The PDK used here is IHP SG13G2 with a modified .lib file: the timing, capacitance and power values were changed, while the .lef, .gds and wire RC files are unchanged. All results below are for the modified .lib, and differ from what the original PDK gives.

[src/rtl/dlx_mem_arbiter_if.sv]
// Request/response bundle between the fetch port, the data port, the shared
// memory port and the status outputs of dlx_mem_arbiter.
//   master: arbiter view (drives acks, read data, memory request, status)
//   slave : environment view (requesters plus memory model)
interface dlx_mem_arbiter_if;
  // fetch port
  logic        i_req;
  logic [31:0] i_addr;
  logic        i_ack;
  logic [31:0] i_data;
  // data port
  logic        d_req;
  logic        d_we;
  logic [31:0] d_addr;
  logic [31:0] d_wdata;
  logic        d_ack;
  logic [31:0] d_rdata;
  // memory port
  logic        m_req;
  logic        m_we;
  logic [31:0] m_addr;
  logic [31:0] m_wdata;
  logic [31:0] m_rdata;
  logic        m_ack;
  // status
  logic        busy;
  logic        timeout_err;

  modport master (
    input  i_req, i_addr, d_req, d_we, d_addr, d_wdata, m_rdata, m_ack,
    output i_ack, i_data, d_ack, d_rdata, m_req, m_we, m_addr, m_wdata,
           busy, timeout_err
  );

  modport slave (
    output i_req, i_addr, d_req, d_we, d_addr, d_wdata, m_rdata, m_ack,
    input  i_ack, i_data, d_ack, d_rdata, m_req, m_we, m_addr, m_wdata,
           busy, timeout_err
  );
endinterface

[src/rtl/dlx_mem_arbiter.sv]
// Two-requester (fetch / data) arbiter onto a single memory port.
// One transaction at a time: IDLE -> ACCESS (memory request held until ack or
// timeout) -> DONE (one-cycle ack to the grantee). Ties alternate fairly.
// Ports:
//   clk   : rising-edge clock
//   reset : synchronous, active-high
//   bus   : dlx_mem_arbiter_if.master (fetch, data, memory and status signals)
// Every output of the bus is a flop.
module dlx_mem_arbiter #(
  parameter int unsigned PA_BITS        = 24,
  parameter int unsigned TIMEOUT_CYCLES = 16
) (
  input  logic             clk,
  input  logic             reset,
  dlx_mem_arbiter_if.master bus
);

  localparam logic [31:0] ADDR_MASK = (PA_BITS >= 32) ? 32'hFFFF_FFFF
                                                       : ((32'd1 << PA_BITS) - 32'd1);
  localparam logic [31:0] TMO       = 32'(TIMEOUT_CYCLES);
  localparam bit          TMO_EN    = (TIMEOUT_CYCLES != 0);

  typedef enum logic [1:0] {IDLE = 2'd0, ACCESS = 2'd1, DONE = 2'd2} state_t;

  state_t      state_q, state_d;
  logic        gnt_d_q, gnt_d_d;    // current grantee is the data port
  logic        last_d_q, last_d_d;  // last served was the data port
  logic [31:0] cnt_q, cnt_d;
  logic        m_req_q, m_req_d;
  logic        m_we_q, m_we_d;
  logic [31:0] m_addr_q, m_addr_d;
  logic [31:0] m_wdata_q, m_wdata_d;
  logic        i_ack_q, i_ack_d;
  logic [31:0] i_data_q, i_data_d;
  logic        d_ack_q, d_ack_d;
  logic [31:0] d_rdata_q, d_rdata_d;
  logic        busy_q, busy_d;
  logic        err_q, err_d;
  logic        sel_d;
  logic        tmo_hit;
  logic [31:0] cap_data;

  // Counter reaching the limit this cycle; m_ack still wins when both occur.
  assign tmo_hit  = TMO_EN && ((cnt_q + 32'd1) == TMO);
  // Timed-out reads return zero.
  assign cap_data = bus.m_ack ? bus.m_rdata : 32'h0;

  // Next-state and next-output logic.
  always_comb begin
    state_d   = state_q;
    gnt_d_d   = gnt_d_q;
    last_d_d  = last_d_q;
    cnt_d     = cnt_q;
    m_req_d   = m_req_q;
    m_we_d    = m_we_q;
    m_addr_d  = m_addr_q;
    m_wdata_d = m_wdata_q;
    i_ack_d   = 1'b0;
    i_data_d  = i_data_q;
    d_ack_d   = 1'b0;
    d_rdata_d = d_rdata_q;
    err_d     = err_q;
    // On a tie the data port wins unless it was served last.
    sel_d     = bus.d_req && (!bus.i_req || !last_d_q);

    unique case (state_q)
      IDLE: begin
        if (bus.i_req || bus.d_req) begin
          state_d   = ACCESS;
          gnt_d_d   = sel_d;
          cnt_d     = 32'h0;
          m_req_d   = 1'b1;
          m_addr_d  = (sel_d ? bus.d_addr : bus.i_addr) & ADDR_MASK;
          m_we_d    = sel_d && bus.d_we;
          m_wdata_d = sel_d ? bus.d_wdata : 32'h0;
        end
      end
      ACCESS: begin
        if (bus.m_ack || tmo_hit) begin
          state_d = DONE;
          m_req_d = 1'b0;
          if (!bus.m_ack) err_d = 1'b1;
          if (gnt_d_q) begin
            d_ack_d = 1'b1;
            if (!m_we_q) d_rdata_d = cap_data;
          end else begin
            i_ack_d  = 1'b1;
            i_data_d = cap_data;
          end
        end else begin
          cnt_d = cnt_q + 32'd1;
        end
      end
      DONE: begin
        state_d  = IDLE;
        last_d_d = gnt_d_q;
      end
      default: state_d = IDLE;
    endcase

    busy_d = (state_d != IDLE);
  end

  // State and output registers.
  always_ff @(posedge clk) begin
    if (reset) begin
      state_q   <= IDLE;
      gnt_d_q   <= 1'b0;
      last_d_q  <= 1'b0;
      cnt_q     <= 32'h0;
      m_req_q   <= 1'b0;
      m_we_q    <= 1'b0;
      m_addr_q  <= 32'h0;
      m_wdata_q <= 32'h0;
      i_ack_q   <= 1'b0;
      i_data_q  <= 32'h0;
      d_ack_q   <= 1'b0;
      d_rdata_q <= 32'h0;
      busy_q    <= 1'b0;
      err_q     <= 1'b0;
    end else begin
      state_q   <= state_d;
      gnt_d_q   <= gnt_d_d;
      last_d_q  <= last_d_d;
      cnt_q     <= cnt_d;
      m_req_q   <= m_req_d;
      m_we_q    <= m_we_d;
      m_addr_q  <= m_addr_d;
      m_wdata_q <= m_wdata_d;
      i_ack_q   <= i_ack_d;
      i_data_q  <= i_data_d;
      d_ack_q   <= d_ack_d;
      d_rdata_q <= d_rdata_d;
      busy_q    <= busy_d;
      err_q     <= err_d;
    end
  end

  assign bus.m_req       = m_req_q;
  assign bus.m_we        = m_we_q;
  assign bus.m_addr      = m_addr_q;
  assign bus.m_wdata     = m_wdata_q;
  assign bus.i_ack       = i_ack_q;
  assign bus.i_data      = i_data_q;
  assign bus.d_ack       = d_ack_q;
  assign bus.d_rdata     = d_rdata_q;
  assign bus.busy        = busy_q;
  assign bus.timeout_err = err_q;

endmodule
[src/flat_wrapper.sv]
// flat-port wrapper written by rule: the top's interface ports become plain ports
module dlx_mem_arbiter_flat 
#(
  parameter int unsigned PA_BITS        = 24,
  parameter int unsigned TIMEOUT_CYCLES = 16
)
  (clk, reset, bus_i_req, bus_i_addr, bus_d_req, bus_d_we, bus_d_addr, bus_d_wdata, bus_m_rdata, bus_m_ack, bus_i_ack, bus_i_data, bus_d_ack, bus_d_rdata, bus_m_req, bus_m_we, bus_m_addr, bus_m_wdata, bus_busy, bus_timeout_err);
  dlx_mem_arbiter_if bus_i ();
  input  logic clk;
  input  logic reset;
  input wire logic [$bits(bus_i.i_req)-1:0] bus_i_req;
  input wire logic [$bits(bus_i.i_addr)-1:0] bus_i_addr;
  input wire logic [$bits(bus_i.d_req)-1:0] bus_d_req;
  input wire logic [$bits(bus_i.d_we)-1:0] bus_d_we;
  input wire logic [$bits(bus_i.d_addr)-1:0] bus_d_addr;
  input wire logic [$bits(bus_i.d_wdata)-1:0] bus_d_wdata;
  input wire logic [$bits(bus_i.m_rdata)-1:0] bus_m_rdata;
  input wire logic [$bits(bus_i.m_ack)-1:0] bus_m_ack;
  output wire logic [$bits(bus_i.i_ack)-1:0] bus_i_ack;
  output wire logic [$bits(bus_i.i_data)-1:0] bus_i_data;
  output wire logic [$bits(bus_i.d_ack)-1:0] bus_d_ack;
  output wire logic [$bits(bus_i.d_rdata)-1:0] bus_d_rdata;
  output wire logic [$bits(bus_i.m_req)-1:0] bus_m_req;
  output wire logic [$bits(bus_i.m_we)-1:0] bus_m_we;
  output wire logic [$bits(bus_i.m_addr)-1:0] bus_m_addr;
  output wire logic [$bits(bus_i.m_wdata)-1:0] bus_m_wdata;
  output wire logic [$bits(bus_i.busy)-1:0] bus_busy;
  output wire logic [$bits(bus_i.timeout_err)-1:0] bus_timeout_err;
  assign bus_i.i_req = bus_i_req;
  assign bus_i.i_addr = bus_i_addr;
  assign bus_i.d_req = bus_d_req;
  assign bus_i.d_we = bus_d_we;
  assign bus_i.d_addr = bus_d_addr;
  assign bus_i.d_wdata = bus_d_wdata;
  assign bus_i.m_rdata = bus_m_rdata;
  assign bus_i.m_ack = bus_m_ack;
  assign bus_i_ack = bus_i.i_ack;
  assign bus_i_data = bus_i.i_data;
  assign bus_d_ack = bus_i.d_ack;
  assign bus_d_rdata = bus_i.d_rdata;
  assign bus_m_req = bus_i.m_req;
  assign bus_m_we = bus_i.m_we;
  assign bus_m_addr = bus_i.m_addr;
  assign bus_m_wdata = bus_i.m_wdata;
  assign bus_busy = bus_i.busy;
  assign bus_timeout_err = bus_i.timeout_err;
  dlx_mem_arbiter #(.PA_BITS(PA_BITS), .TIMEOUT_CYCLES(TIMEOUT_CYCLES)) u_core (.clk(clk), .reset(reset), .bus(bus_i));
endmodule
[config.mk]
export PLATFORM = ihp-sg13g2
export DESIGN_NAME = dlx_mem_arbiter_flat
export DESIGN_NICKNAME = d
export VERILOG_FILES = /design/src/rtl/dlx_mem_arbiter_if.sv /design/src/rtl/dlx_mem_arbiter.sv /design/src/flat_wrapper.sv
export SDC_FILE = /design/constraint.sdc
export NUM_CORES = 1
export LEC_CHECK = 0
export BUFFER_PORTS_ARGS = -buffer_cell sg13g2_buf_2
export CAP_MARGIN = 20
export CELL_PAD_IN_SITES_DETAIL_PLACEMENT = 1
export CELL_PAD_IN_SITES_GLOBAL_PLACEMENT = 1
export CORE_UTILIZATION = 42
export DETAILED_ROUTE_END_ITERATION = 8
export HOLD_SLACK_MARGIN = 0.02
export LIB_FILES = /design/modified/sg13g2_stdcell_typ_1p20V_25C.lib
export PLACE_DENSITY = 0.91
export SYNTH_ARGS = -nofsm -noshare
export SYNTH_HDL_FRONTEND = slang
export SYNTH_SLANG_ARGS = --single-unit
export TNS_END_PERCENT = 50
[constraint.sdc]
create_clock -name clk -period 1.4 [get_ports clk]
set_clock_uncertainty 0.05 [all_clocks]
set_input_delay 0.07 -clock clk [delete_from_list [all_inputs] [get_ports clk]]
set_output_delay 0.07 -clock clk [all_outputs]
set_load 0.05 [all_outputs]
[ihp-sg13g2_excerpts/config.mk]
# Excerpt of ihp-sg13g2/config.mk
# The design's config.mk overrides what is set with ?=.
export DONT_USE_CELLS += \
sg13g2_lgcp_1 \
sg13g2_sighold \
sg13g2_slgcp_1 \
sg13g2_dfrbp_2
export IO_PLACER_V ?= Metal2
export IO_PLACER_H ?= Metal3
export CORE_MARGIN ?= 17.5
export PLACE_DENSITY ?= 0.65
export MIN_ROUTING_LAYER    ?= Metal2
export MAX_ROUTING_LAYER    ?= Metal5
[ihp-sg13g2_excerpts/tech.lef]
# Excerpt of ihp-sg13g2/lef/sg13g2_tech.lef
LAYER Metal2
  TYPE ROUTING ;
  DIRECTION VERTICAL ;
  PITCH 0.48 ;
  WIDTH 0.20 ;
END Metal2
LAYER Metal3
  TYPE ROUTING ;
  DIRECTION HORIZONTAL ;
  PITCH 0.42 ;
  WIDTH 0.20 ;
END Metal3
LAYER Metal4
  TYPE ROUTING ;
  DIRECTION VERTICAL ;
  PITCH 0.48 ;
  WIDTH 0.20 ;
END Metal4
LAYER Metal5
  TYPE ROUTING ;
  DIRECTION HORIZONTAL ;
  PITCH 0.42 ;
  WIDTH 0.20 ;
END Metal5
# Excerpt of ihp-sg13g2/lef/sg13g2_stdcell.lef
SITE CoreSite
  CLASS CORE ;
  SIZE 0.48 BY 3.78 ;
END CoreSite
[ihp-sg13g2_excerpts/setRC.tcl]
# Excerpt of ihp-sg13g2/setRC.tcl
# kohm/um and pF/um, for estimates until the routed wires are extracted.
set_layer_rc -layer Metal2 -resistance 2.53519E-03 -capacitance 1.69121E-04
set_layer_rc -layer Metal3 -resistance 1.54329E-03 -capacitance 1.82832E-04
set_layer_rc -layer Metal4 -resistance 6.31424E-04 -capacitance 1.66454E-04
set_layer_rc -layer Metal5 -resistance 6.84051E-04 -capacitance 8.57431E-05
set_wire_rc -signal -resistance 2.07259E-03 -capacitance 1.73072E-04
set_wire_rc -clock -resistance 2.48603E-03 -capacitance 1.44812E-04
[ihp-sg13g2_excerpts/modified/cells.lib]
/* modified .lib (not the original values) */
/* Excerpt of the modified library that the flow read. Cells: for some kinds of gate, the type with
   the most instances after synthesis (run 1). It also covers part of the worst setup path after
   layout (run 1). Delay tables are given for some arcs of that path, cut to the rows and columns
   near its slews and loads. Where several tables fit an arc's edges, the slowest sets its delay;
   tables that set no delay on this path are left out. Further tables are examples, with their first
   few index points only. Everything else is left out. */
/* /design/modified/sg13g2_stdcell_typ_1p20V_25C.lib (modified) */
library (sg13g2_stdcell_typ_1p20V_25C) {
  delay_model : table_lookup;
  capacitive_load_unit (1,pf);
  leakage_power_unit : "1pW";
  time_unit : "1ns";
  voltage_unit : "1V";
  nom_voltage : 1.2;
  power_lut_template (POWER_7x7ds1) {
    variable_1 : input_transition_time;
    variable_2 : total_output_net_capacitance;
  }
  lu_table_template (TIMING_DELAY_7x7ds1) {
    variable_1 : input_net_transition;
    variable_2 : total_output_net_capacitance;
  }
  power_lut_template (passive_POWER_7x1ds1) {
    variable_1 : input_transition_time;
  }
  cell (sg13g2_a21oi_1) {
    area : 9.072;
    cell_leakage_power : 52.6594;
    pin (Y) {
      direction : "output";
      function : "!((A1*A2)+B1)";
      max_capacitance : 0.3;
      internal_power () {
        related_pin : "B1";
        rise_power (POWER_7x7ds1) {
          index_1 ("0.0186, 0.0966");
          index_2 ("0.001, 0.0234");
          values ( \
            "0.00167563, 0.00200996", \
            "0.00163122, 0.00182401" \
          );
        }
      }
    }
    pin (A1) {
      direction : "input";
      capacitance : 0.00301392;
    }
    pin (A2) {
      direction : "input";
      capacitance : 0.00304949;
    }
    pin (B1) {
      direction : "input";
      capacitance : 0.00287829;
    }
  }
  cell (sg13g2_a221oi_1) {
    area : 14.5152;
    pin (Y) {
      direction : "output";
      function : "!((A1*A2)+(B1*B2)+C1)";
      max_capacitance : 0.3;
      timing () {
        related_pin : "B1";
        timing_sense : negative_unate;
        timing_type : combinational;
        when : "(A1 * !A2 * B2 * !C1)";
        cell_rise (TIMING_DELAY_7x7ds1) {
          index_1 ("0.0186, 0.0966, 0.174");
          index_2 ("0.001, 0.0234");
          values ( \
            "0.0820746, 0.25476", \
            "0.10501, 0.280317", \
            "0.121764, 0.302649" \
          );
        }
      }
    }
    pin (A1) {
      direction : "input";
      capacitance : 0.00296655;
    }
    pin (A2) {
      direction : "input";
      capacitance : 0.00300247;
    }
    pin (B1) {
      direction : "input";
      capacitance : 0.00292453;
    }
    pin (B2) {
      direction : "input";
      capacitance : 0.00302059;
    }
    pin (C1) {
      direction : "input";
      capacitance : 0.0028559;
    }
  }
  cell (sg13g2_and2_1) {
    area : 9.072;
    cell_leakage_power : 67.4289;
    pin (X) {
      direction : "output";
      function : "(A*B)";
      max_capacitance : 0.3;
    }
    pin (A) {
      direction : "input";
      capacitance : 0.00231373;
    }
    pin (B) {
      direction : "input";
      capacitance : 0.00230787;
    }
  }
  cell (sg13g2_and4_1) {
    area : 14.5152;
    pin (X) {
      direction : "output";
      function : "(A*B*C*D)";
      max_capacitance : 0.3;
      timing () {
        related_pin : "D";
        timing_sense : positive_unate;
        timing_type : combinational;
        cell_rise (TIMING_DELAY_7x7ds1) {
          index_1 ("0.0186, 0.0966");
          index_2 ("0.001, 0.0234");
          values ( \
            "0.0977683, 0.15576", \
            "0.117333, 0.175594" \
          );
        }
      }
    }
    pin (A) {
      direction : "input";
      capacitance : 0.00215649;
    }
    pin (B) {
      direction : "input";
      capacitance : 0.00227117;
    }
    pin (C) {
      direction : "input";
      capacitance : 0.00226698;
    }
    pin (D) {
      direction : "input";
      capacitance : 0.00227423;
    }
  }
  cell (sg13g2_buf_1) {
    area : 7.2576;
    cell_leakage_power : 87.1504;
    pin (X) {
      direction : "output";
      function : "A";
      max_capacitance : 0.3;
    }
    pin (A) {
      direction : "input";
      capacitance : 0.00176544;
    }
  }
  cell (sg13g2_buf_4) {
    area : 14.5152;
    pin (X) {
      direction : "output";
      function : "A";
      max_capacitance : 1.2;
      timing () {
        related_pin : "A";
        timing_sense : positive_unate;
        timing_type : combinational;
        cell_rise (TIMING_DELAY_7x7ds1) {
          index_1 ("0.174, 0.3294");
          index_2 ("0.001, 0.0936, 0.156");
          values ( \
            "0.122179, 0.190347, 0.227864", \
            "0.159974, 0.232756, 0.269324" \
          );
        }
      }
    }
    pin (A) {
      direction : "input";
      capacitance : 0.00288768;
    }
  }
  cell (sg13g2_dfrbpq_1) {
    area : 48.9888;
    cell_leakage_power : 280.784;
    pin (Q) {
      direction : "output";
      function : "IQ";
      max_capacitance : 0.3;
    }
    pin (CLK) {
      direction : "input";
      capacitance : 0.00285277;
      internal_power () {
        rise_power (passive_POWER_7x1ds1) {
          index_1 ("0.0186, 0.0966, 0.174");
          values ( \
            "0.00662808, 0.0063963, 0.00641214" \
          );
        }
      }
    }
    pin (D) {
      direction : "input";
      capacitance : 0.00146221;
    }
    pin (RESET_B) {
      direction : "input";
      capacitance : 0.00523926;
    }
    ff (IQ,IQN) {
      clear : "RESET_B'";
      clocked_on : "CLK";
      next_state : "D";
    }
  }
  cell (sg13g2_dfrbpq_2) {
    area : 50.8032;
    pin (Q) {
      direction : "output";
      function : "IQ";
      max_capacitance : 0.6;
      timing () {
        related_pin : "CLK";
        timing_sense : non_unate;
        timing_type : rising_edge;
        cell_rise (TIMING_DELAY_7x7ds1) {
          index_1 ("0.0186, 0.0966, 0.174");
          index_2 ("0.001, 0.0468, 0.078");
          values ( \
            "0.108861, 0.155509, 0.183823", \
            "0.133268, 0.17991, 0.208202", \
            "0.149965, 0.196596, 0.224862" \
          );
        }
      }
    }
    pin (CLK) {
      direction : "input";
      capacitance : 0.00286243;
    }
    pin (D) {
      direction : "input";
      capacitance : 0.00146598;
    }
    pin (RESET_B) {
      direction : "input";
      capacitance : 0.00528464;
    }
    ff (IQ,IQN) {
      clear : "RESET_B'";
      clocked_on : "CLK";
      next_state : "D";
    }
  }
  cell (sg13g2_inv_1) {
    area : 5.4432;
    cell_leakage_power : 44.7323;
    pin (Y) {
      direction : "output";
      function : "!(A)";
      max_capacitance : 0.3;
      timing () {
        related_pin : "A";
        timing_sense : negative_unate;
        timing_type : combinational;
        cell_rise (TIMING_DELAY_7x7ds1) {
          index_1 ("0.0186, 0.0966, 0.174");
          index_2 ("0.001, 0.0234");
          values ( \
            "0.0135727, 0.056032", \
            "0.02629, 0.0840701", \
            "0.0326431, 0.10628" \
          );
        }
      }
    }
    pin (A) {
      direction : "input";
      capacitance : 0.00301082;
    }
  }
  cell (sg13g2_mux2_1) {
    area : 18.144;
    cell_leakage_power : 152.73;
    pin (X) {
      direction : "output";
      function : "(!S*A0)+(S*A1)";
      max_capacitance : 0.3;
      timing () {
        related_pin : "A0";
        timing_sense : positive_unate;
        timing_type : combinational;
        cell_rise (TIMING_DELAY_7x7ds1) {
          index_1 ("0.0186, 0.0966");
          index_2 ("0.001, 0.0234");
          values ( \
            "0.0723191, 0.136964", \
            "0.104828, 0.169777" \
          );
        }
      }
    }
    pin (A0) {
      direction : "input";
      capacitance : 0.00236347;
    }
    pin (A1) {
      direction : "input";
      capacitance : 0.00245192;
    }
    pin (S) {
      direction : "input";
      capacitance : 0.00429276;
    }
  }
  cell (sg13g2_nand3b_1) {
    area : 12.7008;
    cell_leakage_power : 69.9525;
    pin (Y) {
      direction : "output";
      function : "!(!A_N*B*C)";
      max_capacitance : 0.3;
    }
    pin (A_N) {
      direction : "input";
      capacitance : 0.00231146;
    }
    pin (B) {
      direction : "input";
      capacitance : 0.00309201;
    }
    pin (C) {
      direction : "input";
      capacitance : 0.00310943;
    }
  }
  cell (sg13g2_nand4_1) {
    area : 10.8864;
    pin (Y) {
      direction : "output";
      function : "!(A*B*C*D)";
      max_capacitance : 0.3;
      timing () {
        related_pin : "D";
        timing_sense : negative_unate;
        timing_type : combinational;
        cell_fall (TIMING_DELAY_7x7ds1) {
          index_1 ("0.0186, 0.0966");
          index_2 ("0.001, 0.0234");
          values ( \
            "0.0447964, 0.140881", \
            "0.0587488, 0.156592" \
          );
        }
      }
    }
    pin (A) {
      direction : "input";
      capacitance : 0.00298587;
    }
    pin (B) {
      direction : "input";
      capacitance : 0.00313075;
    }
    pin (C) {
      direction : "input";
      capacitance : 0.00315023;
    }
    pin (D) {
      direction : "input";
      capacitance : 0.00311931;
    }
  }
  cell (sg13g2_nor2_1) {
    area : 7.2576;
    cell_leakage_power : 61.3634;
    pin (Y) {
      direction : "output";
      function : "!(A+B)";
      max_capacitance : 0.3;
      internal_power () {
        related_pin : "B";
        rise_power (POWER_7x7ds1) {
          index_1 ("0.0186, 0.0966");
          index_2 ("0.001, 0.0234");
          values ( \
            "0.00197527, 0.00234472", \
            "0.0019015, 0.00212074" \
          );
        }
      }
    }
    pin (A) {
      direction : "input";
      capacitance : 0.00231092;
    }
    pin (B) {
      direction : "input";
      capacitance : 0.00221849;
    }
  }
  cell (sg13g2_nor3_1) {
    area : 9.072;
    pin (Y) {
      direction : "output";
      function : "!(A+B+C)";
      max_capacitance : 0.3;
      timing () {
        related_pin : "C";
        timing_sense : negative_unate;
        timing_type : combinational;
        cell_rise (TIMING_DELAY_7x7ds1) {
          index_1 ("0.0186, 0.0966, 0.174");
          index_2 ("0.001, 0.0234");
          values ( \
            "0.0368299, 0.171455", \
            "0.0535518, 0.191164", \
            "0.0645865, 0.211483" \
          );
        }
      }
    }
    pin (A) {
      direction : "input";
      capacitance : 0.00228834;
    }
    pin (B) {
      direction : "input";
      capacitance : 0.00229692;
    }
    pin (C) {
      direction : "input";
      capacitance : 0.00220306;
    }
  }
  cell (sg13g2_o21ai_1) {
    area : 9.072;
    cell_leakage_power : 65.8528;
    pin (Y) {
      direction : "output";
      function : "!((A1+A2)*B1)";
      max_capacitance : 0.3;
      timing () {
        related_pin : "A1";
        timing_sense : negative_unate;
        timing_type : combinational;
        cell_fall (TIMING_DELAY_7x7ds1) {
          index_1 ("0.0186, 0.0966");
          index_2 ("0.001, 0.0234");
          values ( \
            "0.0407816, 0.124418", \
            "0.0644267, 0.155368" \
          );
        }
      }
    }
    pin (A1) {
      direction : "input";
      capacitance : 0.00310183;
    }
    pin (A2) {
      direction : "input";
      capacitance : 0.00307335;
    }
    pin (B1) {
      direction : "input";
      capacitance : 0.00295286;
    }
  }
  cell (sg13g2_or2_1) {
    area : 9.072;
    pin (X) {
      direction : "output";
      function : "(A+B)";
      max_capacitance : 0.3;
      timing () {
        related_pin : "B";
        timing_sense : positive_unate;
        timing_type : combinational;
        cell_fall (TIMING_DELAY_7x7ds1) {
          index_1 ("0.0186, 0.0966");
          index_2 ("0.001, 0.0234");
          values ( \
            "0.0627919, 0.11008", \
            "0.0861232, 0.134043" \
          );
        }
      }
    }
    pin (A) {
      direction : "input";
      capacitance : 0.00185156;
    }
    pin (B) {
      direction : "input";
      capacitance : 0.00172284;
    }
  }
  cell (sg13g2_or4_1) {
    area : 14.5152;
    cell_leakage_power : 55.849;
    pin (X) {
      direction : "output";
      function : "(A+B+C+D)";
      max_capacitance : 0.3;
    }
    pin (A) {
      direction : "input";
      capacitance : 0.00194089;
    }
    pin (B) {
      direction : "input";
      capacitance : 0.00187286;
    }
    pin (C) {
      direction : "input";
      capacitance : 0.00184829;
    }
    pin (D) {
      direction : "input";
      capacitance : 0.00178672;
    }
  }
  cell (sg13g2_tiehi) {
    area : 7.2576;
    cell_leakage_power : 50.5175;
    pin (L_HI) {
      direction : "output";
      function : "1";
    }
  }
}
# results with the modified .lib
* Yosys cells after proc, flatten, opt, wreduce, memory -nomap -nowiden
Cells that the tools add are included.
** Storage, ports and cells
- Flip-flop bits (word level) :: 162
- Latch bits :: 0
- Memory bits (writable) :: 0
- ROM bits :: 0
- Output and inout port bits :: 134
- Word-level logic and storage cells :: 57
- Memories :: 0
** Cells by class
- Add/subtract/negate cells :: 1
- Multiply operators :: 0
- Divide/modulo/power cells :: 0
- Magnitude comparators :: 0
- Eq/ne operators :: 6
- Shifts and indexed selects :: 0
- Muxes and demuxes :: 14
- Bitwise gates (word level) :: 5
- Reduce and logical (&&, ||, !) cells :: 17
** Operators with widths (number)
- $mux 32 :: 4
- $pmux 32 s2 :: 1
- $add 32x1->32 const B :: 1
- $eq 32x5->1 const B :: 1
- $mux 24 :: 1
- $reduce_and 3->1 :: 4
- $not 1->1 :: 5
- $mux 1 :: 4
- $mux 2 :: 2
- $ne 2x1->1 const B :: 2
- $pmux 2 s2 :: 1
- $reduce_and 4->1 :: 1
- $reduce_bool 2->1 :: 2
- $logic_or 1x1->1 :: 3
- $reduce_or 3->1 :: 1
- $eq 2x1->1 const B :: 1
- $eq 2x2->1 const B :: 1
- $logic_and 1x1->1 :: 2
- $logic_not 1->1 :: 2
- $logic_not 2->1 :: 1
- $ne 2x2->1 const B :: 1
- $pmux 1 s2 :: 1
- $reduce_and 2->1 :: 1

* Depth between registers and ports, before layout
Gate-level depths: netlist (run 1).
- Depth after elaboration :: 6
- Gate-level depth with buffers :: 12

* Worst setup path before layout (run 1)
No wires, ideal clock.
- Path kind :: flip-flop to flip-flop
- Start :: reg u_core.cnt_q[1]
- End :: reg u_core.cnt_q[12]
- Library setup time :: 79 ps
- Data arrival time :: 1082 ps
- Required time :: 1271 ps
- Path slack :: 189 ps
- Stages on the path, launching flop included :: 12
- Clock period less this slack :: 1211 ps
- Cell sequence :: dfrbpq_1 > buf_4 > and4_1 > buf_8 > nand3_1 > buf_4 > or4_1 > a221oi_1 > buf_8 > buf_8 > nand3b_1 > mux2_1
** On the way
- Word-level cells in the longest chain between the ends :: 5
- Elaborated cells on any way between the ends :: 7
- Those cells by class :: add/sub (1); eq/ne (2); mux (2); reduce/logical (2)
** RTL lines
- start, declared :: RTL line dlx_mem_arbiter.sv:28 : logic [31:0] cnt_q, cnt_d;
- start signal, assigned :: RTL line dlx_mem_arbiter.sv:125 : cnt_q <= cnt_d;
- $add 32x1->32 (*) :: RTL line dlx_mem_arbiter.sv:44, dlx_mem_arbiter.sv:91
- $eq 32x5->1 :: RTL line dlx_mem_arbiter.sv:44 : assign tmo_hit = TMO_EN && ((cnt_q + 32'd1) == TMO);
- $logic_or 1x1->1 :: RTL line dlx_mem_arbiter.sv:79 : if (bus.m_ack || tmo_hit) begin
- $ne 2x2->1 (no line)
- $reduce_and 3->1 (no line)
Every way passes the cells marked *; elsewhere a longest branch is shown, timed or not. The select of a mux whose other input is x is not followed.
A chain may end at the register's enable or synchronous reset.

* Final worst setup path (run 1)
- Start :: reg u_core.cnt_q[8]
- End :: reg u_core.d_ack_q (netlist: u_core.bus.d_ack)
** On the way
- Word-level cells in the longest chain between the ends :: 5
** RTL lines
- $add 32x1->32 :: RTL line dlx_mem_arbiter.sv:44
- $eq 32x5->1 :: RTL line dlx_mem_arbiter.sv:44
- $logic_or 1x1->1 :: RTL line dlx_mem_arbiter.sv:79
- $not 1->1 (no line)
- $reduce_or 3->1 (no line)
- end signal, assigned :: RTL line dlx_mem_arbiter.sv:132 : d_ack_q <= d_ack_d;
- end, declared :: RTL line dlx_mem_arbiter.sv:35 : logic d_ack_q, d_ack_d;
Every way passes these cells.

* The excerpt's cells in the synthesized netlist (run 1)
** Cells by type
- nor2_1 :: number 189, total area 1371.7 µm²
- dfrbpq_1 :: number 162, total area 7936.2 µm²
- a21oi_1 :: number 144, total area 1306.4 µm²
- buf_1 :: number 95, total area 689.5 µm²
- nand3b_1 :: number 83, total area 1054.2 µm²
- nor3_1 :: number 54, total area 489.9 µm²
- mux2_1 :: number 34, total area 616.9 µm²
- o21ai_1 :: number 24, total area 217.7 µm²
- inv_1 :: number 21, total area 114.3 µm²
- and2_1 :: number 15, total area 136.1 µm²
- or4_1 :: number 14, total area 203.2 µm²
- nand4_1 :: number 9, total area 98.0 µm²
- and4_1 :: number 5, total area 72.6 µm²
- or2_1 :: number 5, total area 45.4 µm²
- buf_4 :: number 4, total area 58.1 µm²
- a221oi_1 :: number 3, total area 43.5 µm²
- tiehi :: number 1, total area 7.3 µm²
- other types (11) :: number 178, total area 1785.8 µm²
- total :: number 1040, total area 16246.6 µm²

* Worst setup path after layout (run 1), arc by arc
Extracted parasitics: loads include the wires, and delays are computed at the effective capacitance, not at the whole load.
** Launch
- Path kind :: flip-flop to flip-flop
- Clock arrival at the launching flip-flop :: 0.2895 ns
** Arcs
- dfrbpq_2 :: pins CLK to Q, transitions rise to rise, input wire delay 0.0000 ns, input transition 0.0275 ns, fanout 6, load 0.0306 pF, arc delay 0.1413 ns, output arrival 0.4308 ns
- and4_1 :: pins D to X, transitions rise to rise, input wire delay 0.0010 ns, input transition 0.0474 ns, fanout 2, load 0.0142 pF, arc delay 0.1392 ns, output arrival 0.5710 ns
- nand4_1 :: pins D to Y, transitions rise to fall, input wire delay 0.0003 ns, input transition 0.0564 ns, fanout 2, load 0.0088 pF, arc delay 0.0854 ns, output arrival 0.6567 ns
- buf_2 :: pins A to X, transitions fall to fall, input wire delay 0.0001 ns, input transition 0.0711 ns, fanout 2, load 0.0184 pF, arc delay 0.0937 ns, output arrival 0.7505 ns
- buf_8 :: pins A to X, transitions fall to fall, input wire delay 0.0004 ns, input transition 0.0354 ns, fanout 5, load 0.0268 pF, arc delay 0.0688 ns, output arrival 0.8197 ns
- or2_1 :: pins B to X, transitions fall to fall, input wire delay 0.0009 ns, input transition 0.0220 ns, fanout 2, load 0.0138 pF, arc delay 0.0907 ns, output arrival 0.9112 ns
- a221oi_1 :: pins B1 to Y, transitions fall to rise, input wire delay 0.0003 ns, input transition 0.0437 ns, fanout 3, load 0.0158 pF, arc delay 0.2037 ns, output arrival 1.1152 ns
- buf_4 :: pins A to X, transitions rise to rise, input wire delay 0.0003 ns, input transition 0.2184 ns, fanout 6, load 0.0485 pF, arc delay 0.1677 ns, output arrival 1.2832 ns
- buf_8 :: pins A to X, transitions rise to rise, input wire delay 0.0014 ns, input transition 0.0596 ns, fanout 5, load 0.0239 pF, arc delay 0.0728 ns, output arrival 1.3575 ns
- o21ai_1 :: pins A1 to Y, transitions rise to fall, input wire delay 0.0002 ns, input transition 0.0230 ns, fanout 4, load 0.0175 pF, arc delay 0.1037 ns, output arrival 1.4614 ns
- buf_1 :: pins A to X, transitions fall to fall, input wire delay 0.0001 ns, input transition 0.1048 ns, fanout 1, load 0.0028 pF, arc delay 0.0793 ns, output arrival 1.5408 ns
- nor3_1 :: pins C to Y, transitions fall to rise, input wire delay 0.0000 ns, input transition 0.0191 ns, fanout 1, load 0.0071 pF, arc delay 0.0737 ns, output arrival 1.6145 ns
** End of the path
- Data arrival time :: 1.6146 ns
- Required time :: 1.5448 ns
- Path slack :: -0.0698 ns

# results with the modified .lib
==> metrics.txt, run 1 <==
# TYPE chip_impl_metric gauge
chip_impl_metric{name="area_growth",unit="%"} 44.14
chip_impl_info{name="cts_tree",value="built"} 1
chip_impl_metric{name="drt-wirelength-per-cell",unit="um"} 41.77
chip_impl_metric{name="grt_usage",unit="%"} 14.40
chip_impl_info{name="crit_path_end_kind",value="register"} 1
chip_impl_metric{name="detail-route-antenna-nets",unit=""} 0
chip_impl_metric{name="min_period_over_period",unit="%"} 105.0
chip_impl_info{name="postSynth.topFlopCell",value="sg13g2_dfrbpq_1"} 1
chip_impl_metric{name="drt_pre_antenna_iters",unit=""} 5
chip_impl_info{name="grt_setup_unrepaired",value="true"} 1
chip_impl_metric{name="crit_required",unit="ns"} 1.54
chip_impl_metric{name="place_hpwl",unit="um"} 32710
chip_impl_metric{name="timing.max_slew.rel_slack",unit="%"} 87.54
chip_impl_metric{name="die_area",unit="um2"} 53680
chip_impl_info{name="critPathKind",value="reg2reg"} 1
chip_impl_metric{name="worst_ir_drop_vdd",unit="mV"} 9.304
chip_impl_metric{name="comb_power_share",unit="%"} 17.8
chip_impl_metric{name="port-buffer-count",unit=""} 243
chip_impl_info{name="violations",value="fanout limit, setup timing"} 1
chip_impl_metric{name="die_height",unit="um"} 231.7
chip_impl_metric{name="syn-cell-area",unit="um2"} 16250
chip_impl_metric{name="final_net_count",unit=""} 1799
chip_impl_metric{name="max_capacitance_violation_count",unit=""} 0
chip_impl_metric{name="place_congestion",unit=""} 0.5775
chip_impl_metric{name="switching_power_of_the_nets",unit="mW"} 3.217
chip_impl_metric{name="fraction_of_layout_cells_with_a_size_suffix_above_1",unit="%"} 20.54
chip_impl_metric{name="post_drt_via_cell_ratio",unit=""} 7.093
chip_impl_metric{name="vias",unit=""} 11810
chip_impl_metric{name="cts_max_level",unit=""} 5
chip_impl_metric{name="tightest_slew",unit="ns"} 0.3124
chip_impl_info{name="holdCritPathClass",value="in2reg"} 1
chip_impl_metric{name="io-pin-count",unit=""} 268
chip_impl_info{name="ys_top_cells_by_count",value="sg13g2_nor2_1 (189), sg13g2_dfrbpq_1 (162), sg13g2_a21oi_1 (144), sg13g2_buf_1 (95), sg13g2_nand3b_1 (83)"} 1
chip_impl_metric{name="grt_overflow",unit=""} 0
chip_impl_info{name="synth.most_common_cell",value="sg13g2_nor2_1"} 1
chip_impl_metric{name="static-leakage-power",unit="nW"} 687.7
chip_impl_metric{name="yosys_warnings",unit=""} 1
chip_impl_metric{name="timing.critical_path.buf_inv",unit=""} 5
chip_impl_metric{name="cts-root-to-sink-buffers",unit=""} 3
chip_impl_metric{name="setup_viol",unit=""} 45
chip_impl_metric{name="syn_inst",unit=""} 1040
chip_impl_metric{name="die_w",unit="um"} 231.7
chip_impl_metric{name="timing_hold_violations_final",unit=""} 0
chip_impl_metric{name="intPower",unit="mW"} 6.789
chip_impl_metric{name="timing.critical_path.fanout_max",unit=""} 6
chip_impl_info{name="outcome",value="finished with violations"} 1
chip_impl_metric{name="grt_max_degree",unit=""} 17
chip_impl_metric{name="critical-path-max-stage-delay",unit="ns"} 0.20
chip_impl_metric{name="power.density",unit="nW/um2"} 427.3
chip_impl_metric{name="taps",unit=""} 0
chip_impl_metric{name="postLayoutCoreUtil",unit="%"} 61.88
chip_impl_info{name="library_cell_contributing_the_largest_single_delay_on_the_critical_path",value="sg13g2_a221oi_1"} 1
chip_impl_info{name="ys_top_cells_by_area",value="sg13g2_dfrbpq_1 (49%), sg13g2_nor2_1 (8.4%), sg13g2_a21oi_1 (8.0%)"} 1
chip_impl_metric{name="clk_pin_slew",unit="ns"} 0.03
chip_impl_metric{name="netSwitchingFraction",unit="%"} 32.15
chip_impl_metric{name="drt_iter0_drc",unit=""} 1612
chip_impl_metric{name="sequentialPowerShare",unit="%"} 41.1
chip_impl_metric{name="cts_sinks",unit=""} 162
chip_impl_metric{name="area_of_the_core",unit="um2"} 37850
chip_impl_metric{name="detail_route.wirelength",unit="um"} 69540
chip_impl_info{name="synthDominantAreaCellType",value="sg13g2_dfrbpq_1"} 1
chip_impl_metric{name="std_cell_rows",unit=""} 51
chip_impl_metric{name="fin_ws",unit="ns"} -0.06979
chip_impl_metric{name="cts_made_buffers",unit=""} 49
chip_impl_metric{name="maxClockFrequency",unit="MHz"} 680.4
chip_impl_metric{name="dpl_cell_area",unit="um2"} 19630
chip_impl_info{name="crit_path_cell_trace",value="and4_1, nand4_1, buf_2, buf_8, or2_1, a221oi_1, buf_4, buf_8, o21ai_1, buf_1, nor3_1"} 1
chip_impl_metric{name="antenna_violations_before_repair",unit=""} 0
chip_impl_info{name="root_buffer",value="sg13g2_buf_8"} 1
chip_impl_metric{name="drv_fanout",unit=""} 1
chip_impl_info{name="crit_path_start_kind",value="register"} 1
chip_impl_metric{name="synth.yosys.seq_area_share",unit="%"} 48.85
chip_impl_metric{name="maxSlewViolCount",unit=""} 0
chip_impl_info{name="worst_path_most_repeated_cell",value="sg13g2_buf_8"} 1
chip_impl_metric{name="antenna_cells",unit=""} 0
chip_impl_metric{name="synth_cell_type_count",unit=""} 28
chip_impl_metric{name="clock_latency",unit="ns"} 0.29
chip_impl_metric{name="post-route-drc-count",unit=""} 0
chip_impl_metric{name="grt_first_pass_wirelength",unit="um"} 87800
chip_impl_metric{name="floorplan.initialDensity",unit="%"} 42.93
chip_impl_metric{name="flip_flop_and_latch_count_after_synthesis",unit=""} 162
chip_impl_metric{name="finish.instance_area",unit="um2"} 23420
chip_impl_metric{name="yosys.area.top_type_share",unit="%"} 48.85
chip_impl_metric{name="clock_power_share",unit="%"} 41.1
chip_impl_metric{name="cp.arrival",unit="ns"} 1.61
chip_impl_info{name="cpLargestDelayFamily",value="buffers and inverters"} 1
chip_impl_metric{name="grt_pass1_vias",unit=""} 10600
chip_impl_metric{name="postSynthAreaPerCell",unit="um2"} 15.62
chip_impl_metric{name="finalWorstPathRequiredPeriod",unit="ns"} 1.470
power groups by stage:
stage | clock, mW | sequential [mW] | combinational (mW)
floorplan | 0 | 4.48 | 0.500
global placement | 0 | 4.09 | 1.34
detailed placement | 0 | 4.10 | 1.38
CTS | 3.86 | 4.08 | 1.56
global route | 4.28 | 4.13 | 1.89
finish | 4.12 | 4.11 | 1.78
worst reg2reg max path: cells and delay by family (launching register included):
| kind | cells | stage delay, ns |
|---|---|---|
| AOI/OAI and AO/OA | 2 | 0.30 |
| buffers and inverters | 5 | 0.48 |
| DFF | 1 | 0.14 |
| and+or+nand+nor | 4 | 0.39 |
through the flow:
| step | setup WS [ns] | cells | hold slack, ns | power (mW) | TNS, ns |
|---|---|---|---|---|---|
| floorplan | 0.1892 | 1208 | 0.1092 | 4.984 | 0 |
| global placement | 0.08948 | 1470 | 0.1320 | 5.429 | 0 |
| detailed placement | 0.04144 | 1470 | 0.1353 | 5.480 | 0 |
| CTS | 0.02603 | 1636 | 0.04141 | 9.498 | 0 |
| global route | -0.1356 | 1665 | 0.09621 | 10.29 | -4.030 |
| finish | -0.06979 | 1665 | 0.1084 | 10.01 | -1.337 |
worst paths after layout:
kind | start | end | slack [ns] | depth (start not counted)
max | u_core.cnt_q[8]$_SDFFE_PP0P_ | u_core.bus.d_ack$_SDFF_PP0_ | -0.07 | 11
min | bus_d_req | u_core.bus.m_wdata[28]$_SDFFE_PP0P_ | 0.11 | 6
max reg2reg | u_core.cnt_q[8]$_SDFFE_PP0P_ | u_core.bus.d_ack$_SDFF_PP0_ | -0.07 | 11
min reg2reg | u_core.bus.m_addr[13]$_SDFFE_PP0P_ | u_core.bus.m_addr[13]$_SDFFE_PP0P_ | 0.14 | 2
layer usage:
layer   part of all wire, %  up-vias  GRT usage [%]  routed length [um]
Metal1                    -     4780              -                   -
Metal5                 0.23        -              0                 161
Metal4                   16       20          3.161               10990
Metal2                   51     5854          41.49               35470
Metal3                   33     1156          16.25               22920
flip-flops by register name, indices dropped and copies added (netlist names):
| register | cells |
|---|---|
| u_core.bus.busy | 1 |
| u_core.bus.d_ack | 1 |
| u_core.bus.d_rdata | 32 |
| u_core.bus.i_ack | 1 |
| u_core.bus.i_data | 32 |
| u_core.bus.m_addr | 24 |
| u_core.bus.m_req | 1 |
| u_core.bus.m_wdata | 32 |
| u_core.bus.m_we | 1 |
| u_core.bus.timeout_err | 1 |
| u_core.cnt_q | 32 |
| u_core.gnt_d_q | 1 |
| u_core.last_d_q | 1 |
| u_core.state_q | 2 |
cells in the final DEF (no fill, tap or decap), types with 9 or more instances in the layout:
| cell type | Yosys | final |
|---|---|---|
| sg13g2_dfrbpq_1 | 162 | 153 |
| sg13g2_a21oi_1 | 144 | 140 |
| sg13g2_nand3_1 | 24 | 24 |
| sg13g2_buf_8 | 9 | 38 |
| sg13g2_and2_1 | 15 | 15 |
| sg13g2_nand2_1 | 43 | 43 |
| sg13g2_nand2b_1 | 18 | 18 |
| sg13g2_dfrbpq_2 | 0 | 9 |
| sg13g2_or4_1 | 14 | 14 |
| sg13g2_buf_16 | 0 | 16 |
| sg13g2_buf_2 | 19 | 267 |
| sg13g2_buf_1 | 95 | 143 |
| sg13g2_dlygate4sd3_1 | 0 | 115 |
| sg13g2_nand3b_1 | 83 | 83 |
| sg13g2_tiehi | 1 | 162 |
| sg13g2_inv_1 | 21 | 23 |
| sg13g2_nor2_1 | 189 | 189 |
| sg13g2_a22oi_1 | 37 | 37 |
| sg13g2_nor3_1 | 54 | 53 |
| sg13g2_nor4_1 | 14 | 12 |
| sg13g2_mux2_1 | 34 | 34 |
| sg13g2_nand4_1 | 9 | 9 |
| sg13g2_o21ai_1 | 24 | 24 |
cell families (layout without fill, tap and decap cells):
group | after synthesis | count (layout) | share of synthesized area (%)
AND/OR/NAND/NOR | 486 | 486 | 27.47
AO/OA/AOI/OAI | 208 | 208 | 12.12
flip-flops | 162 | 162 | 48.85
buffers and inverters | 148 | 605 | 7.672
multiplexers | 34 | 34 | 3.797
other | 2 | 170 | 0.08934
cell type report:
| type | count | area, um2 |
|---|---|---|
| inverters | 21 | 114.3 |
| clock inverters | 2 | 10.89 |
| flip-flops and latches | 162 | 7953 |
| fillers | 2538 | 14430 |
| repair buffers | 533 | 5499 |
| clock buffers | 49 | 1504 |
| multi-input cells | 728 | 7105 |
| tie cells | 170 | 1234 |
repair_timing:
item,CTS,global route
endpoints found under the hold margin,125,0
gates resized for setup,0,42
setup buffers,0,30
hold buffers,115,0
setup endpoints to repair,0,107
(Power assumes the default switching activity.)
==> run 2, diff against run 1 <==
--- a/config.mk
+++ b/config.mk
@@ -9,11 +9,14 @@
 export CAP_MARGIN = 20
 export CELL_PAD_IN_SITES_DETAIL_PLACEMENT = 1
 export CELL_PAD_IN_SITES_GLOBAL_PLACEMENT = 1
+export CORE_MARGIN = 22
 export CORE_UTILIZATION = 42
+export CTS_BUF_LIST = sg13g2_buf_4 sg13g2_buf_8 sg13g2_buf_16
 export DETAILED_ROUTE_END_ITERATION = 8
 export HOLD_SLACK_MARGIN = 0.02
 export LIB_FILES = /design/modified/sg13g2_stdcell_typ_1p20V_25C.lib
 export PLACE_DENSITY = 0.91
+export SETUP_SLACK_MARGIN = 0.15
 export SYNTH_ARGS = -nofsm -noshare
 export SYNTH_HDL_FRONTEND = slang
 export SYNTH_SLANG_ARGS = --single-unit
# results with the modified .lib
==> run 2 against run 1 <==
The run ends with fanout limit unresolved. Design area up 1.5%. Worst setup slack better by 0.091 ns. Register-to-register slack better by 0.09 ns. Cell count up 0.54%. Critical path depth down 1.
==> metrics.txt, run 2 (synthesis gave the netlist of run 1 again) <==
# TYPE chip_impl_metric gauge
chip_impl_metric{name="grt_overflow",unit=""} 0
chip_impl_metric{name="max_capacitance_violation_count",unit=""} 0
chip_impl_info{name="crit_path_start_kind",value="register"} 1
chip_impl_metric{name="antenna_cells",unit=""} 0
chip_impl_metric{name="static-leakage-power",unit="nW"} 667.3
chip_impl_metric{name="drt_pre_antenna_iters",unit=""} 5
chip_impl_metric{name="grt_pass1_vias",unit=""} 10790
chip_impl_metric{name="grt_usage",unit="%"} 13.91
chip_impl_metric{name="drt_iter0_drc",unit=""} 1432
chip_impl_metric{name="vias",unit=""} 11850
chip_impl_metric{name="final.fill_count",unit=""} 2532
chip_impl_metric{name="clock_latency",unit="ns"} 0.30
chip_impl_metric{name="multi_input_area",unit="um2"} 7243
chip_impl_metric{name="post-route-drc-count",unit=""} 0
chip_impl_metric{name="hold_ws",unit="ns"} 0.08720
chip_impl_info{name="timing.critical_path.from",value="u_core.cnt_q[8]$_SDFFE_PP0P_"} 1
chip_impl_metric{name="port-buffer-count",unit=""} 243
chip_impl_metric{name="postLayoutCoreUtil",unit="%"} 62.79
chip_impl_info{name="holdCritPathClass",value="in2reg"} 1
chip_impl_metric{name="drv_fanout",unit=""} 1
chip_impl_metric{name="worst_ir_drop_vdd",unit="mV"} 10.18
chip_impl_metric{name="die_area",unit="um2"} 57930
chip_impl_metric{name="cts_made_buffers",unit=""} 49
chip_impl_metric{name="register_area",unit="um2"} 7971
chip_impl_metric{name="drt-wirelength-per-cell",unit="um"} 42.47
chip_impl_metric{name="totalPowerFinal",unit="mW"} 10.04
chip_impl_metric{name="crit_required",unit="ns"} 1.56
chip_impl_info{name="outcome",value="finished with violations"} 1
chip_impl_metric{name="detail_route.wirelength",unit="um"} 71090
chip_impl_metric{name="clk_pin_slew",unit="ns"} 0.03
chip_impl_metric{name="timing.critical_path.fanout_max",unit=""} 4
chip_impl_metric{name="tightest_slew",unit="ns"} 0.2262
chip_impl_metric{name="critical-path-max-stage-delay",unit="ns"} 0.19
chip_impl_metric{name="taps",unit=""} 0
chip_impl_metric{name="final_net_count",unit=""} 1808
chip_impl_info{name="worst_r2r_startpoint",value="u_core.cnt_q[8]$_SDFFE_PP0P_"} 1
chip_impl_metric{name="power.density",unit="nW/um2"} 422.3
chip_impl_info{name="hold_path_startpoint",value="bus_i_req"} 1
chip_impl_info{name="grt_setup_unrepaired",value="true"} 1
chip_impl_info{name="most_common_cell_after_layout_fill_and_taps_aside",value="sg13g2_buf_2"} 1
chip_impl_metric{name="fin_ws",unit="ns"} 0.02147
chip_impl_metric{name="cts_sinks",unit=""} 162
chip_impl_metric{name="maxClockFrequency",unit="MHz"} 725.4
chip_impl_info{name="layout.cells.most_common_list",value="sg13g2_buf_2 (266), sg13g2_nor2_1 (189), sg13g2_tiehi (162)"} 1
chip_impl_metric{name="cp.arrival",unit="ns"} 1.54
chip_impl_metric{name="timing.max_slew.rel_slack",unit="%"} 90.98
chip_impl_metric{name="cts-root-to-sink-buffers",unit=""} 3
chip_impl_metric{name="place_hpwl",unit="um"} 33390
chip_impl_info{name="root_buffer",value="sg13g2_buf_8"} 1
chip_impl_metric{name="pre_cts_ws",unit="ns"} 0.01768
chip_impl_metric{name="io-pin-count",unit=""} 268
chip_impl_info{name="cpLargestDelayFamily",value="simple AND/OR/NAND/NOR gates"} 1
chip_impl_info{name="crit_path_end_kind",value="register"} 1
chip_impl_info{name="critPathKind",value="reg2reg"} 1
chip_impl_metric{name="std_cell_rows",unit=""} 51
chip_impl_metric{name="setup_viol",unit=""} 0
chip_impl_metric{name="grt_first_pass_wirelength",unit="um"} 89950
chip_impl_metric{name="maxSlewViolCount",unit=""} 0
chip_impl_metric{name="timing.critical_path.buf_inv",unit=""} 4
chip_impl_metric{name="area_growth",unit="%"} 46.26
chip_impl_metric{name="timing_hold_violations_final",unit=""} 0
chip_impl_info{name="violations",value="fanout limit"} 1
chip_impl_metric{name="floorplan.initialDensity",unit="%"} 42.93
chip_impl_info{name="library_cell_contributing_the_largest_single_delay_on_the_critical_path",value="sg13g2_mux2_1"} 1
chip_impl_info{name="cts_tree",value="built"} 1
chip_impl_metric{name="detail-route-antenna-nets",unit=""} 0
chip_impl_metric{name="area_of_the_core",unit="um2"} 37850
chip_impl_metric{name="antenna_violations_before_repair",unit=""} 0
chip_impl_metric{name="fraction_of_layout_cells_with_a_size_suffix_above_1",unit="%"} 23.12
chip_impl_info{name="crit_path_cell_trace",value="and4_1, nand4_1, buf_2, o21ai_1, a221oi_1, buf_2, buf_8, buf_8, nor4_2, mux2_1"} 1
chip_impl_metric{name="min_period_over_period",unit="%"} 98.47
chip_impl_metric{name="die_w",unit="um"} 240.7
chip_impl_metric{name="place_congestion",unit=""} 0.5765
chip_impl_metric{name="post_drt_via_cell_ratio",unit=""} 7.078
chip_impl_metric{name="cts_max_level",unit=""} 5
chip_impl_metric{name="die_height",unit="um"} 240.7
chip_impl_metric{name="grt_max_degree",unit=""} 17
chip_impl_metric{name="finalWorstPathRequiredPeriod",unit="ns"} 1.379
==> run 2: what timing repair did <==
action / 4_1_cts / 5_1_grt
setup endpoints to repair: 83 / 113
gates resized for setup: 18 / 82
hold buffers: 117 / 0
setup buffers: 6 / 35
hold endpoints to repair: 128 / 0
pin swaps: 4 / 21
==> run 2: path summary, 6_finish.rpt <==
path | end | slack, ns | depth (start not counted)
setup reg to reg | u_core.cnt_q[7]$_SDFFE_PP0P_ | 0.02 | 10
hold reg to reg | u_core.bus.m_addr[20]$_SDFFE_PP0P_ | 0.14 | 2
setup / recovery | u_core.cnt_q[7]$_SDFFE_PP0P_ | 0.02 | 10
hold / removal | u_core.bus.m_we$_SDFFE_PP0P_ | 0.09 | 5
==> run 2: stage by stage <==
stage	area, um2	std cells	setup TNS (ns)
CTS	23120	1639	0
global placement	19590	1465	0
floorplan	17470	1208	0
global route	23770	1674	-0.07526
finish	23770	1674	0
detailed placement	19590	1465	0
==> run 2: area by class of cell <==
class,instances,area share [%]
multi-input combinational,728,30.48
clock buffer,49,6.329
timing repair buffer,542,23.93
tie,170,5.192
inverter,21,0.4810
clock inverter,2,0.04581
sequential,162,33.54
==> run 2: power breakdown <==
part           internal, mW  switching, mW  total (mW)
clock network          2.34           1.78        4.12
logic                 0.497           1.30        1.80
registers              3.97          0.145        4.11
total                  6.80           3.23        10.0
==> run 2: layer usage <==
layer | up-vias | part of all wire (%) | GRT usage, % | routed length [um]
Metal5 | - | 0.065 | 0 | 46
Metal4 | 22 | 16 | 2.626 | 11310
Metal3 | 1157 | 33 | 15.97 | 23790
Metal2 | 5861 | 51 | 40.08 | 35940
Metal1 | 4808 | - | - | -
==> run 2: worst min-delay path, stage by stage <==
cell and delay, ns:
sg13g2_buf_2 0.06, sg13g2_nor2_1 0.04, sg13g2_nand2b_2 0.09, sg13g2_a22oi_1 0.10, sg13g2_nor2_1 0.05
